This run uses the IHP SG13G2 PDK with a modified .lib file. The gates' delay, capacitance and power values were changed, so the results differ from those of the original IHP SG13G2. The other PDK files (.lef, .gds, wire RC) are unchanged.

<file path="src/rtl/stream_gather_pkg.sv">
// stream_gather_pkg -- shared helpers for the stream_gather slice.
// Rev 1.0
`default_nettype none

package stream_gather_pkg;

  // Slot pointer width; a one-entry table still gets a 1-bit pointer.
  function automatic int slot_width(input int blen);
    return (blen > 1) ? $clog2(blen) : 1;
  endfunction

  // Round-robin table entry, handy for building a BTable that visits every input.
  function automatic int default_entry(input int slot, input int num_in);
    return (num_in > 0) ? (slot % num_in) : 0;
  endfunction

endpackage

`default_nettype wire

</file>
<file path="src/rtl/stream_gather_if.sv">
// stream_gather_if -- per-input valid/ready/data plus merged output and slot index.
// Rev 1.0
`default_nettype none

interface stream_gather_if
  import stream_gather_pkg::*;
#(
  parameter int unsigned NumIn     = 2,
  parameter int unsigned DataWidth = 32,
  parameter int unsigned BLen      = 2
);
  localparam int SlotW = slot_width(int'(BLen));

  logic [NumIn-1:0]                valid_i;
  logic [NumIn-1:0]                ready_o;
  logic [NumIn-1:0][DataWidth-1:0] data_i;
  logic                            valid_o;
  logic                            ready_i;
  logic [DataWidth-1:0]            data_o;
  logic [SlotW-1:0]                slot_o;

  modport master (
    output valid_i, data_i, ready_i,
    input  ready_o, valid_o, data_o, slot_o
  );

  modport slave (
    input  valid_i, data_i, ready_i,
    output ready_o, valid_o, data_o, slot_o
  );

endinterface

`default_nettype wire

</file>
<file path="src/rtl/stream_gather_reg.sv">
// stream_gather_reg -- one-entry valid/ready pipeline register, full throughput.
// Rev 1.0
`default_nettype none

module stream_gather_reg #(
  parameter int unsigned DataWidth = 32
) (
  input  wire logic                 clk_i,
  input  wire logic                 rst_ni,
  input  wire logic                 in_valid,
  output logic                      in_ready,
  input  wire logic [DataWidth-1:0] in_data,
  output logic                      out_valid,
  input  wire logic                 out_ready,
  output logic [DataWidth-1:0]      out_data
);

  logic                 full;
  logic [DataWidth-1:0] held_data;

  // Accept while empty, or while the held word leaves in the same cycle.
  assign in_ready = !full || out_ready;

  always_ff @(posedge clk_i or negedge rst_ni) begin
    if (!rst_ni) begin
      full      <= 1'b0;
      held_data <= '0;
    end else if (in_valid && in_ready) begin
      full      <= 1'b1;
      held_data <= in_data;
    end else if (out_ready) begin
      full      <= 1'b0;
    end
  end

  assign out_valid = full;
  assign out_data  = held_data;

endmodule

`default_nettype wire

</file>
<file path="src/rtl/stream_gather.sv">
// stream_gather -- merges NumIn streams in BTable slot order; define
// STREAM_GATHER_OUT_REG_EN for a registered output. Rev 1.0
`default_nettype none

module stream_gather
  import stream_gather_pkg::*;
#(
  parameter int unsigned      NumIn     = 2,
  parameter int unsigned      BLen      = 2,
  parameter int unsigned      DataWidth = 32,
  parameter type              addr_t    = logic [$clog2(NumIn)-1:0],
  parameter addr_t [BLen-1:0] BTable    = '0
) (
  input  wire logic      clk_i,
  input  wire logic      rst_ni,
  input  wire logic      clr_i,
  stream_gather_if.slave bus
);

  localparam int               SlotW    = slot_width(int'(BLen));
  localparam logic [SlotW-1:0] LastSlot = SlotW'(BLen - 1);

  logic [SlotW-1:0]     cur_slot;
  addr_t                sel;
  logic                 sel_ok;
  logic                 sel_valid;
  logic [DataWidth-1:0] sel_data;
  logic                 path_ready;
  logic                 accept_ready;
  logic                 fire;

  if (BLen == 1) begin : g_single
    assign sel = BTable[0];
  end else begin : g_table
    assign sel = BTable[cur_slot];
  end

  // Out-of-range table entries match no input, leaving the slot stalled.
  always_comb begin
    sel_ok    = 1'b0;
    sel_valid = 1'b0;
    sel_data  = '0;
    for (int i = 0; i < int'(NumIn); i++) begin
      if (sel == addr_t'(i)) begin
        sel_ok    = 1'b1;
        sel_valid = bus.valid_i[i];
        sel_data  = bus.data_i[i];
      end
    end
  end

  assign accept_ready = rst_ni && !clr_i && path_ready;
  assign fire         = sel_valid && accept_ready;

  always_comb begin
    bus.ready_o = '0;
    for (int i = 0; i < int'(NumIn); i++) begin
      if (sel == addr_t'(i)) begin
        bus.ready_o[i] = accept_ready;
      end
    end
  end

  always_ff @(posedge clk_i or negedge rst_ni) begin
    if (!rst_ni) begin
      cur_slot <= '0;
    end else if (clr_i) begin
      cur_slot <= '0;
    end else if (fire) begin
      cur_slot <= (cur_slot == LastSlot) ? '0 : cur_slot + 1'b1;
    end
  end

  assign bus.slot_o = cur_slot;

`ifdef STREAM_GATHER_OUT_REG_EN
  stream_gather_reg #(
    .DataWidth (DataWidth)
  ) u_out_reg (
    .clk_i     (clk_i),
    .rst_ni    (rst_ni),
    .in_valid  (sel_valid && !clr_i),
    .in_ready  (path_ready),
    .in_data   (sel_data),
    .out_valid (bus.valid_o),
    .out_ready (bus.ready_i),
    .out_data  (bus.data_o)
  );
`else
  // Zero-latency path; reset forces the outputs quiet since nothing is registered.
  assign path_ready  = bus.ready_i;
  assign bus.valid_o = rst_ni && sel_valid && !clr_i;
  assign bus.data_o  = rst_ni ? sel_data : '0;
`endif

`ifndef SYNTHESIS
  if (NumIn == 0) begin : g_chk_num_in
    $error("stream_gather: NumIn must be at least 1");
  end
  if (BLen == 0) begin : g_chk_blen
    $error("stream_gather: BLen must be at least 1");
  end

  sel_in_range : assert property (@(posedge clk_i) disable iff (!rst_ni) sel_ok)
    else $error("stream_gather: table selects input %0d, NumIn is %0d", sel, NumIn);
`endif

endmodule

`default_nettype wire

</file>
<file path="src/flat_wrapper.sv">
// flat-port wrapper written by rule: the top's interface ports become plain ports
module stream_gather_flat import stream_gather_pkg::*;
#(
  parameter int unsigned      NumIn     = 2,
  parameter int unsigned      BLen      = 2,
  parameter int unsigned      DataWidth = 32,
  parameter type              addr_t    = logic [$clog2(NumIn)-1:0],
  parameter addr_t [BLen-1:0] BTable    = '0
)
  (clk_i, rst_ni, clr_i, bus_valid_i, bus_data_i, bus_ready_i, bus_ready_o, bus_valid_o, bus_data_o, bus_slot_o);
  stream_gather_if #(.NumIn(NumIn), .DataWidth(DataWidth), .BLen(BLen)) bus_i ();
  input  wire logic clk_i;
  input  wire logic rst_ni;
  input  wire logic clr_i;
  input wire logic [$bits(bus_i.valid_i)-1:0] bus_valid_i;
  input wire logic [$bits(bus_i.data_i)-1:0] bus_data_i;
  input wire logic [$bits(bus_i.ready_i)-1:0] bus_ready_i;
  output wire logic [$bits(bus_i.ready_o)-1:0] bus_ready_o;
  output wire logic [$bits(bus_i.valid_o)-1:0] bus_valid_o;
  output wire logic [$bits(bus_i.data_o)-1:0] bus_data_o;
  output wire logic [$bits(bus_i.slot_o)-1:0] bus_slot_o;
  assign bus_i.valid_i = bus_valid_i;
  assign bus_i.data_i = bus_data_i;
  assign bus_i.ready_i = bus_ready_i;
  assign bus_ready_o = bus_i.ready_o;
  assign bus_valid_o = bus_i.valid_o;
  assign bus_data_o = bus_i.data_o;
  assign bus_slot_o = bus_i.slot_o;
  stream_gather #(.NumIn(NumIn), .BLen(BLen), .DataWidth(DataWidth), .addr_t(addr_t), .BTable(BTable)) u_core (.clk_i(clk_i), .rst_ni(rst_ni), .clr_i(clr_i), .bus(bus_i));
endmodule
</file>
<file path="config.mk">
export PLATFORM = ihp-sg13g2
export DESIGN_NAME = stream_gather_flat
export DESIGN_NICKNAME = d
export VERILOG_FILES = /design/src/rtl/stream_gather_pkg.sv /design/src/rtl/stream_gather_if.sv /design/src/rtl/stream_gather_reg.sv /design/src/rtl/stream_gather.sv /design/src/flat_wrapper.sv
export SDC_FILE = /design/constraint.sdc
export NUM_CORES = 1
export LEC_CHECK = 0
export ABC_AREA = 1
export ABC_CLOCK_PERIOD_IN_PS = 800
export BUFFER_PORTS_ARGS = -buffer_cell sg13g2_buf_2
export CAP_MARGIN = 10
export CORE_AREA = 20 20 83 86
export DETAILED_ROUTE_END_ITERATION = 8
export DIE_AREA = 0 0 103 106
export LIB_FILES = /design/modified/sg13g2_stdcell_typ_1p20V_25C.lib
export PLACE_DENSITY = 0.59
export SKIP_CTS_REPAIR_TIMING = 1
export SLEW_MARGIN = 20
export SYNTH_ARGS = -nofsm -noshare
export SYNTH_HDL_FRONTEND = slang
export SYNTH_SLANG_ARGS = --single-unit
</file>
<file path="constraint.sdc">
create_clock -name clk_i -period 0.8 [get_ports clk_i]
set_input_delay 0.16 -clock clk_i [delete_from_list [all_inputs] [get_ports clk_i]]
set_output_delay 0.16 -clock clk_i [all_outputs]
set_load 0.01 [all_outputs]
</file>
<file path="ihp-sg13g2_excerpts/config.mk">
# Some lines of ihp-sg13g2/config.mk
# The design's config.mk overrides what is set with ?=.
export DONT_USE_CELLS += \
sg13g2_lgcp_1 \
sg13g2_sighold \
sg13g2_slgcp_1 \
sg13g2_dfrbp_2
export MIN_ROUTING_LAYER    ?= Metal2
export MAX_ROUTING_LAYER    ?= Metal5
</file>
<file path="ihp-sg13g2_excerpts/tech.lef">
# Some lines of ihp-sg13g2/lef/sg13g2_tech.lef
LAYER Metal1
  TYPE ROUTING ;
  DIRECTION HORIZONTAL ;
  PITCH 0.42 ;
  WIDTH 0.16 ;
END Metal1
LAYER Metal2
  TYPE ROUTING ;
  DIRECTION VERTICAL ;
  PITCH 0.48 ;
  WIDTH 0.20 ;
END Metal2
LAYER Metal3
  TYPE ROUTING ;
  DIRECTION HORIZONTAL ;
  PITCH 0.42 ;
  WIDTH 0.20 ;
END Metal3
LAYER Metal4
  TYPE ROUTING ;
  DIRECTION VERTICAL ;
  PITCH 0.48 ;
  WIDTH 0.20 ;
END Metal4
LAYER Metal5
  TYPE ROUTING ;
  DIRECTION HORIZONTAL ;
  PITCH 0.42 ;
  WIDTH 0.20 ;
END Metal5
# Some lines of ihp-sg13g2/lef/sg13g2_stdcell.lef
SITE CoreSite
  CLASS CORE ;
  SIZE 0.48 BY 3.78 ;
END CoreSite
</file>
<file path="ihp-sg13g2_excerpts/setRC.tcl">
# Some lines of ihp-sg13g2/setRC.tcl
# Resistance in kohm and capacitance in pF, per um of wire. Final timing uses extracted values instead.
set_layer_rc -layer Metal2 -resistance 2.53519E-03 -capacitance 1.69121E-04
set_layer_rc -layer Metal3 -resistance 1.54329E-03 -capacitance 1.82832E-04
set_layer_rc -layer Metal4 -resistance 6.31424E-04 -capacitance 1.66454E-04
set_layer_rc -layer Metal5 -resistance 6.84051E-04 -capacitance 8.57431E-05
set_wire_rc -signal -resistance 2.07259E-03 -capacitance 1.73072E-04
set_wire_rc -clock -resistance 2.48603E-03 -capacitance 1.44812E-04
</file>
<file path="ihp-sg13g2_excerpts/modified/cells.lib">
/* modified .lib (not the original values) */
/* An excerpt, not the whole library; the values are the modified ones that the flow read. Cells:
   for some kinds of gate, the type with the most instances after synthesis of the first run. Some
   cells of the worst setup path after synthesis of the first run are included. Some of that path's
   arcs have their delay table, with only the index points near the path's slews and loads. The
   other tables are samples, cut to their first index points. Everything else is left out. */
/* /design/modified/sg13g2_stdcell_typ_1p20V_25C.lib (modified) */
library (sg13g2_stdcell_typ_1p20V_25C) {
  delay_model : table_lookup;
  capacitive_load_unit (1,pf);
  leakage_power_unit : "1pW";
  time_unit : "1ns";
  voltage_unit : "1V";
  nom_voltage : 1.2;
  power_lut_template (POWER_7x7ds1) {
    variable_1 : input_transition_time;
    variable_2 : total_output_net_capacitance;
  }
  lu_table_template (TIMING_DELAY_7x7ds1) {
    variable_1 : input_net_transition;
    variable_2 : total_output_net_capacitance;
  }
  power_lut_template (passive_POWER_7x1ds1) {
    variable_1 : input_transition_time;
  }
  cell (sg13g2_buf_2) {
    area : 9.072;
    cell_leakage_power : 110.742;
    pin (X) {
      direction : "output";
      function : "A";
      max_capacitance : 0.6;
      timing () {
        related_pin : "A";
        timing_sense : positive_unate;
        timing_type : combinational;
        cell_rise (TIMING_DELAY_7x7ds1) {
          index_1 ("0.0186, 0.0966, 0.174");
          index_2 ("0.001, 0.0468");
          values ( \
            "0.0622358, 0.140084", \
            "0.103794, 0.182843", \
            "0.130684, 0.211376" \
          );
        }
      }
    }
    pin (A) {
      direction : "input";
      capacitance : 0.00183348;
      rise_capacitance : 0.0018641;
      fall_capacitance : 0.00180286;
    }
  }
  cell (sg13g2_buf_8) {
    area : 23.5872;
    pin (X) {
      direction : "output";
      function : "A";
      max_capacitance : 2.4;
      timing () {
        related_pin : "A";
        timing_sense : positive_unate;
        timing_type : combinational;
        cell_rise (TIMING_DELAY_7x7ds1) {
          index_1 ("0.0186, 0.0966");
          index_2 ("0.001, 0.1872");
          values ( \
            "0.0620161, 0.142869", \
            "0.103983, 0.186141" \
          );
        }
      }
    }
    pin (A) {
      direction : "input";
      capacitance : 0.00599605;
      rise_capacitance : 0.0060962;
      fall_capacitance : 0.0058959;
    }
  }
  cell (sg13g2_dfrbpq_1) {
    area : 48.9888;
    cell_leakage_power : 433.939;
    pin (Q) {
      direction : "output";
      function : "IQ";
      max_capacitance : 0.3;
      timing () {
        related_pin : "CLK";
        timing_sense : non_unate;
        timing_type : rising_edge;
        cell_rise (TIMING_DELAY_7x7ds1) {
          index_1 ("0.0186, 0.0966, 0.174");
          index_2 ("0.001, 0.0234");
          values ( \
            "0.15006, 0.212694", \
            "0.186128, 0.249314", \
            "0.21077, 0.27384" \
          );
        }
      }
    }
    pin (CLK) {
      direction : "input";
      capacitance : 0.00191108;
      rise_capacitance : 0.00204885;
      fall_capacitance : 0.00175034;
      internal_power () {
        rise_power (passive_POWER_7x1ds1) {
          index_1 ("0.0186, 0.0966, 0.174");
          values ( \
            "0.00784323, 0.00756895, 0.0075877" \
          );
        }
      }
    }
    pin (D) {
      direction : "input";
      capacitance : 0.000979538;
      rise_capacitance : 0.000972576;
      fall_capacitance : 0.000986507;
    }
    pin (RESET_B) {
      direction : "input";
      capacitance : 0.0035098;
      rise_capacitance : 0.00351665;
      fall_capacitance : 0.00350408;
    }
    ff (IQ,IQN) {
      clear : "RESET_B'";
      clocked_on : "CLK";
      next_state : "D";
    }
  }
  cell (sg13g2_inv_1) {
    area : 5.4432;
    cell_leakage_power : 75.6038;
    pin (Y) {
      direction : "output";
      function : "!(A)";
      max_capacitance : 0.3;
      timing () {
        related_pin : "A";
        timing_sense : negative_unate;
        timing_type : combinational;
        cell_rise (TIMING_DELAY_7x7ds1) {
          index_1 ("0.0186, 0.0966, 0.174");
          index_2 ("0.001, 0.0234, 0.039");
          values ( \
            "0.0176856, 0.0730113, 0.110198", \
            "0.0342567, 0.109546, 0.148214", \
            "0.042535, 0.138486, 0.181664" \
          );
        }
      }
      internal_power () {
        related_pin : "A";
        rise_power (POWER_7x7ds1) {
          index_1 ("0.0186, 0.0966, 0.174");
          index_2 ("0.001, 0.0234");
          values ( \
            "0.00151837, 0.00195253", \
            "0.00151792, 0.00171085", \
            "0.0017014, 0.00165515" \
          );
        }
      }
    }
    pin (A) {
      direction : "input";
      capacitance : 0.00237998;
      rise_capacitance : 0.00242294;
      fall_capacitance : 0.00233704;
    }
  }
  cell (sg13g2_nand2_1) {
    area : 7.2576;
    cell_leakage_power : 48.7474;
    pin (Y) {
      direction : "output";
      function : "!(A*B)";
      max_capacitance : 0.3;
      timing () {
        related_pin : "A";
        timing_sense : negative_unate;
        timing_type : combinational;
        cell_fall (TIMING_DELAY_7x7ds1) {
          index_1 ("0.0186, 0.0966, 0.174");
          index_2 ("0.001, 0.0234");
          values ( \
            "0.0292448, 0.120418", \
            "0.0513433, 0.160631", \
            "0.0637995, 0.195162" \
          );
        }
      }
      internal_power () {
        related_pin : "B";
        rise_power (POWER_7x7ds1) {
          index_1 ("0.0186, 0.0966, 0.174");
          index_2 ("0.001, 0.0234");
          values ( \
            "0.00186061, 0.00200133", \
            "0.0017151, 0.00187149", \
            "0.00182606, 0.00181267" \
          );
        }
      }
    }
    pin (A) {
      direction : "input";
      capacitance : 0.00196243;
      rise_capacitance : 0.0019908;
      fall_capacitance : 0.00193407;
    }
    pin (B) {
      direction : "input";
      capacitance : 0.00202512;
      rise_capacitance : 0.0021053;
      fall_capacitance : 0.00194494;
    }
  }
  cell (sg13g2_tielo) {
    area : 7.2576;
    cell_leakage_power : 63.0543;
    pin (L_LO) {
      direction : "output";
      function : "0";
    }
  }
}
</file>
(results with the modified .lib)
; ---- Word level (Yosys, flattened, before mapping)
; Index checks and enable logic that the tools add are counted.
; Widths: inputs -> output; s select.
[totals]
out_inout_bits = 36
input_bits = 70
register_bits = 1
wordCells = 19
[classes]
magnitude_cmp = 1
addsub = 1
reduce_logical = 7
muxes = 9
[ops]
columns = operator, count
row1 = $mux 32, 2
row2 = $mux 1, 7
row3 = $logic_and 1x1->1, 5
row4 = $lt 1x2->1 const B, 1
row5 = $reduce_bool 2->1, 1
row6 = $add 1x1->1 const B, 1
row7 = $logic_not 1->1, 1

; ---- Longest topological paths before layout
; Gate-level depths: netlist of the first run.
[depth]
word_depth = 6
ltp_mapped = 5
mapped_depth_nobuf = 5

; ---- Least setup slack after synthesis of the first run
; No wires, ideal clock.
[synth_timing]
kind = input to output
start = input port rst_ni
end = output port bus_data_o[0]
path_stages = 4
t_arrival_ps = 406
setup_slack_ps = 234
required_time_ps = 640
n_path_buf = 2
cell_sequence = buf_8 > buf_2 > nand2_1 > inv_1
[synth_via]
elab_chain_cells = 1
[synth_lines]
columns = element, line
row1 = start: declaration, flat_wrapper.sv:13  ; input wire logic rst_ni;
row2 = $mux 32, stream_gather.sv:93  ; assign bus.data_o = rst_ni ? sel_data : '0;
row3 = end: declaration, flat_wrapper.sv:20  ; output wire logic [$bits(bus_i.data_o)-1:0] bus_data_o;
; No other way between the ends.

; ---- Worst setup path after layout of the first run
[layout_timing]
start = input port rst_ni
end = output port bus_data_o[19]
; The elaborated chain is that of the path after synthesis.

; ---- Use of the excerpt's cells after synthesis of the first run
[synth_cells_by_type]
columns = cell, count, total_area_um2
row1 = inv_1, 36, 196.0
row2 = nand2_1, 33, 239.5
row3 = buf_2, 3, 27.2
row4 = dfrbpq_1, 1, 49.0
row5 = buf_8, 1, 23.6
row6 = tielo, 1, 7.3
row7 = types not in the excerpt (3), 7, 63.5
row8 = all cells, 82, 606.0

; ---- Slew, load and delay along the worst setup path after synthesis of the first run
; No wires, ideal clock.
[synth_launch]
kind = input to output
input_arrival_ns = 0.1600
[synth_arcs]
columns = cell, arc, edge_in_out, input_slew_ns, output_load_pF, cell_delay_ns, t_out_ns
row1 = buf_8, A->X, rise->rise, 0.0000, 0.0159, 0.0585, 0.2185
row2 = buf_2, A->X, rise->rise, 0.0229, 0.0199, 0.0967, 0.3152
row3 = nand2_1, A->Y, rise->fall, 0.0576, 0.0023, 0.0463, 0.3614
row4 = inv_1, A->Y, fall->rise, 0.0326, 0.0100, 0.0443, 0.4058
[synth_path_end]
t_arrival_ns = 0.4058
required_time_ns = 0.6400
setup_slack_ns = 0.2342

(results with the modified .lib)
==> impl_metrics.yaml, run 1 <==
timing:
  worstMarginPinSlew_ns: 0.07458
  drv_fanout: 0
  fin_skew_ns: 0
  period_minus_slack_ns: 0.7474
  whs_ns: 0.2878
  timing.fmax_mhz: 1338
  rsz0062_at_grt: "no"
  drv_slew: 0
  setup_viol: 0
  slew_headroom_pct: 97.03
  hold_viol: 0
  post-route-period-util_pct: 93.42
layout:
  areaGrowthSynthToFinish_pct: 112.9
  drive_above_1_share_pct: 47.44
  final_cell_mix: "71 x buf_2, 36 x inv_1, 33 x nand2_1"
  mostFrequentLayoutCell: "buf_2"
  largest_reg_flops: 1
  antenna_cells: 0
  nets: 228
floorplan:
  tap_cells: 0
  die_w_um: 103
  rows: 16
  start_util_pct: 16.06
  ios: 106
  die_h_um: 106
  core_area_um2: 3774
  die-area_um2: 10920
placement:
  place_congestion: 0.6061
  dp_hpwl_um: 3081
  io_buffers: 71
worst_setup_path:
  critical_path_required_ns: 0.64
  end_kind: "output port"
  crit_type: "in -> out"
  worst_r2r_endpoint: "u_core.bus.slot_o"
  crit_family: "buffers and inverters"
  reg2reg_from: "u_core.bus.slot_o"
  cp.arrival_ns: 0.59
  cp-startpoint: "rst_ni"
  critical_path.slowest_cell: "buf_4"
  slowest_delay_ns: 0.10
  ff2ff_setup_slack_ns: 0.36
  path_buf_inv: 5
  worstPathMaxFanout: 7
  reg2reg_depth: 3
  crit_chain: "buf_4 > buf_8 > buf_1 > nand2_1 > inv_1 > buf_2"
  start_kind: "input pin"
routing:
  ant_nets: 0
  wl_metal2_um: 2148
  drcViolationCount: 0
  metal4_length_um: 0
  drtIter0Drc: 23
  wirelength_um: 3270
  wl_metal3_um: 1121
  vias_per_cell: 3.750
  dr.pass1.iters: 4
  routedWlPerCell_um: 20.96
  vias: 585
clocking:
  clock_latency_ns: 0
  clkTransAtPathRegs_ns: 0
hold_path:
  hp-class: "reg -> reg"
  hold_depth: 2
  worstHoldStart: "u_core.bus.slot_o"
  hold_end: "u_core.bus.slot_o"
yosys:
  synth.distinct_cells: 9
  syn_avg_cell_area_um2: 7.390
  seq_area_frac_synth_pct: 8.084
  synthCells: 82
  synth.cell_area_um2: 606.0
  synth_fp_nets: 152
  ys_warn_count: 1
  ys_seq_elements: 1
power:
  power_top_consumer: "combinational cells"
  p_seq_share_pct: 18.5
  p_int_uw: 184.7
  p_sw_share_pct: 32.42
  pg_seq_uw: 50.6
  p_leak_nw: 165.1
  power.switching_uw: 88.71
  pwr.group.combinational_uw: 223
  ir_worst_vdd_v: 0.002838
  power_density_nw_per_um2: 212.1
  power_uw: 273.6
  power_frac_comb_pct: 81.5
grt:
  grt_use_total_pct: 3.921
  grt_pass1_wl_um: 4636
  grt-ovfl-total: 0
  grt_max_degree: 8
  grt_pass1_vias: 606
  antenna_found_initial: 0
job:
  max_cap_violations: 0
run_status:
  status: "finished clean"
[synthesized netlist by cell type]
cell type	instances	area, µm²
inv_1	36	196.0
nand2_1	33	239.5
buf_2	3	27.22
nand3_1	3	27.22
buf_1	2	14.52
nand4_1	2	21.77
buf_8	1	23.59
dfrbpq_1	1	48.99
tielo	1	7.258
[per-layer routing]
layer / global-route usage, % / share of wire [%] / vias up
Metal5: 0 / 0 / -
Metal4: 0 / 0 / 0
Metal3: 4.937 / 34 / 0
Metal2: 11.82 / 66 / 227
Metal1: - / - / 358
[worst max path at each step]
stage,end,cells after the start
after floorplan,bus_data_o[0],4
after global placement,bus_data_o[10],6
after detailed placement,bus_data_o[15],6
after CTS,bus_data_o[15],6
after global routing,bus_data_o[16],6
final,bus_data_o[19],6
[through the flow]
step / TNS (ns) / instance area [µm²] / utilization [%] / std cells / setup WS [ns]
after CTS: -0.01213 / 1261 / 33.41 / 157 / -0.006596
final: 0 / 1290 / 34.18 / 156 / 0.05265
after floorplan: 0 / 606.0 / - / 82 / 0.2342
after global routing: 0 / 1290 / 34.18 / 156 / 0.004158
after detailed placement: -0.004604 / 1261 / 33.41 / 157 / -0.003159
after global placement: 0 / 1261 / 33.41 / 157 / 0.008957
[tightest hold or removal path, cell delays in order (launching register included)]
cell      delay [ns]
dfrbpq_1        0.16
nand3_1         0.04
nand2_1         0.05
[kinds of logic after synthesis]
logic type	count (synthesis)	share of synthesized area, %
DFF	1	8.084
buffers and inverters	42	43.11
other	1	1.198
and+or+nand+nor	38	47.60
[cell type report]
type | instances | area, µm²
fill | 280 | 2484
timing repair buffer | 80 | 749.3
multi-input combinational | 38 | 288.5
inverter | 36 | 196.0
sequential | 1 | 48.99
tie | 1 | 7.258
[power by group through the flow]
stage / logic (mW) / registers, mW / clock network (mW)
global route: 0.246 / 0.0508 / 0
floorplan: 0.0766 / 0.0509 / 0
CTS: 0.217 / 0.0506 / 0
detailed placement: 0.216 / 0.0506 / 0
global placement: 0.212 / 0.0506 / 0
No activity file was read; power rests on OpenSTA's default activity.
==> run 2, diff against run 1 <==
--- a/config.mk
+++ b/config.mk
@@ -7,7 +7,7 @@
 export LEC_CHECK = 0
 export ABC_AREA = 1
 export ABC_CLOCK_PERIOD_IN_PS = 800
-export BUFFER_PORTS_ARGS = -buffer_cell sg13g2_buf_2
+export BUFFER_PORTS_ARGS = -buffer_cell sg13g2_buf_1
 export CAP_MARGIN = 10
 export CORE_AREA = 20 20 83 86
 export DETAILED_ROUTE_END_ITERATION = 8
(results with the modified .lib)
==> impl_metrics.yaml, run 2 (same netlist as run 1, synthesis figures left out) <==
layout:
  final_util_pct: 31.63
  largest_reg_flops: 1
  mostFrequentLayoutCell: "buf_1"
  areaGrowthSynthToFinish_pct: 97.01
  drive_above_1_share_pct: 5.000
  antenna_cells: 0
  nets: 232
  final_cell_mix: "76 x buf_1, 36 x inv_1, 33 x nand2_1"
  multi_input_area_um2: 288.5
  area.sequential_um2: 48.99
  fill_cells: 289
hold_path:
  worstHoldStart: "u_core.bus.slot_o"
  hp-class: "reg -> reg"
grt:
  grt-ovfl-total: 0
  grt_pass1_vias: 582
  grt_pass1_wl_um: 4240
  grt_use_total_pct: 3.603
  antenna_found_initial: 0
  grt_max_degree: 8
power:
  power.switching_uw: 86.26
  p_seq_share_pct: 21.4
  pwr.group.combinational_uw: 186
  power_density_nw_per_um2: 198.1
  p_sw_share_pct: 36.48
  ir_worst_vdd_v: 0.001592
  power_frac_comb_pct: 78.6
  power_top_consumer: "combinational cells"
  pg_seq_uw: 50.5
  p_int_uw: 150.0
  p_leak_nw: 168.7
worst_setup_path:
  worstPathMaxFanout: 6
  end_kind: "output port"
  cp.arrival_ns: 0.58
  start_kind: "input pin"
  critical_path.slowest_cell: "buf_1"
  reg2reg_from: "u_core.bus.slot_o"
  cp-startpoint: "rst_ni"
  crit_chain: "buf_2 > buf_8 > buf_1 > nand2_1 > inv_1 > buf_1"
  slowest_delay_ns: 0.10
  crit_family: "buffers and inverters"
  critical_path_required_ns: 0.64
  crit_type: "in -> out"
  path_buf_inv: 5
  cp_common_cell: "buf_1"
placement:
  dp_hpwl_um: 2889
  io_buffers: 71
  place_congestion: 0.6013
floorplan:
  ios: 106
  rows: 16
  core_area_um2: 3774
  start_util_pct: 16.06
  die_h_um: 106
  tap_cells: 0
  die_w_um: 103
  die-area_um2: 10920
timing:
  post-route-period-util_pct: 92.43
  setup_viol: 0
  drv_slew: 0
  setup_tns_ns: 0
  hold_viol: 0
  period_minus_slack_ns: 0.7394
  drv_fanout: 0
  worstMarginPinSlew_ns: 0.08498
  whs_ns: 0.2817
  rsz0062_at_grt: "no"
  slew_headroom_pct: 96.61
  fin_skew_ns: 0
  timing.fmax_mhz: 1352
clocking:
  clock_latency_ns: 0
  clkTransAtPathRegs_ns: 0
routing:
  ant_nets: 0
  drcViolationCount: 0
  dr.pass1.iters: 2
  routedWlPerCell_um: 18.88
  vias_per_cell: 3.625
  wirelength_um: 3021
  drtIter0Drc: 15
  vias: 580
run_status:
  status: "finished clean"
job:
  max_cap_violations: 0
[run 2: worst register-to-register path, delay by kind of cell, from the launching register on]
| kind | cells | stage delay, ns |
|---|---|---|
| flops | 1 | 0.16 |
| simple gates | 2 | 0.14 |
| buf+inv | 1 | 0.02 |
[run 2: power by group through the flow]
stage	clock [mW]	sequential, mW	combinational (mW)
2_1_floorplan	0	0.0509	0.0766
4_1_cts	0	0.0505	0.178
3_3_place_gp	0	0.0505	0.176
3_5_place_dp	0	0.0505	0.177
5_1_grt	0	0.0507	0.210
[run 2: worst paths after layout]
kind	end	slack, ns	cells after the start
worst min register to register	u_core.bus.slot_o	0.28	2
worst min-delay path	u_core.bus.slot_o	0.28	2
worst max-delay path	bus_data_o[10]	0.06	6
worst max register to register	u_core.bus.slot_o	0.36	3
min in group asynchronous	u_core.bus.slot_o	0.45	2
max in group asynchronous	u_core.bus.slot_o	0.34	2
[run 2: area by class of cell]
class                      instances  share of cell area (%)
inverter                          36                   16.41
multi-input combinational         38                   24.16
sequential                         1                   4.103
tie                                1                  0.6079
timing repair buffer              84                   54.71
[run 2: metrics by stage]
| stage | instance area, µm² | total power [mW] | setup slack, ns | std cells |
|---|---|---|---|---|
| 2_1_floorplan | 606.0 | 0.1275 | 0.2342 | 82 |
| 5_1_grt | 1194 | 0.2611 | 0.009917 | 160 |
| 3_5_place_dp | 1145 | 0.2277 | 0.01177 | 158 |
| 3_3_place_gp | 1145 | 0.2262 | 0.01101 | 158 |
| 6_report | 1194 | 0.2365 | 0.06056 | 160 |
| 4_1_cts | 1145 | 0.2282 | 0.01032 | 158 |
[run 2: per-layer routing]
| metal | track usage, % | wire length, µm |
|---|---|---|
| Metal5 | 0 | 0 |
| Metal3 | 4.773 | 1131 |
| Metal4 | 0 | 0 |
| Metal2 | 10.53 | 1890 |
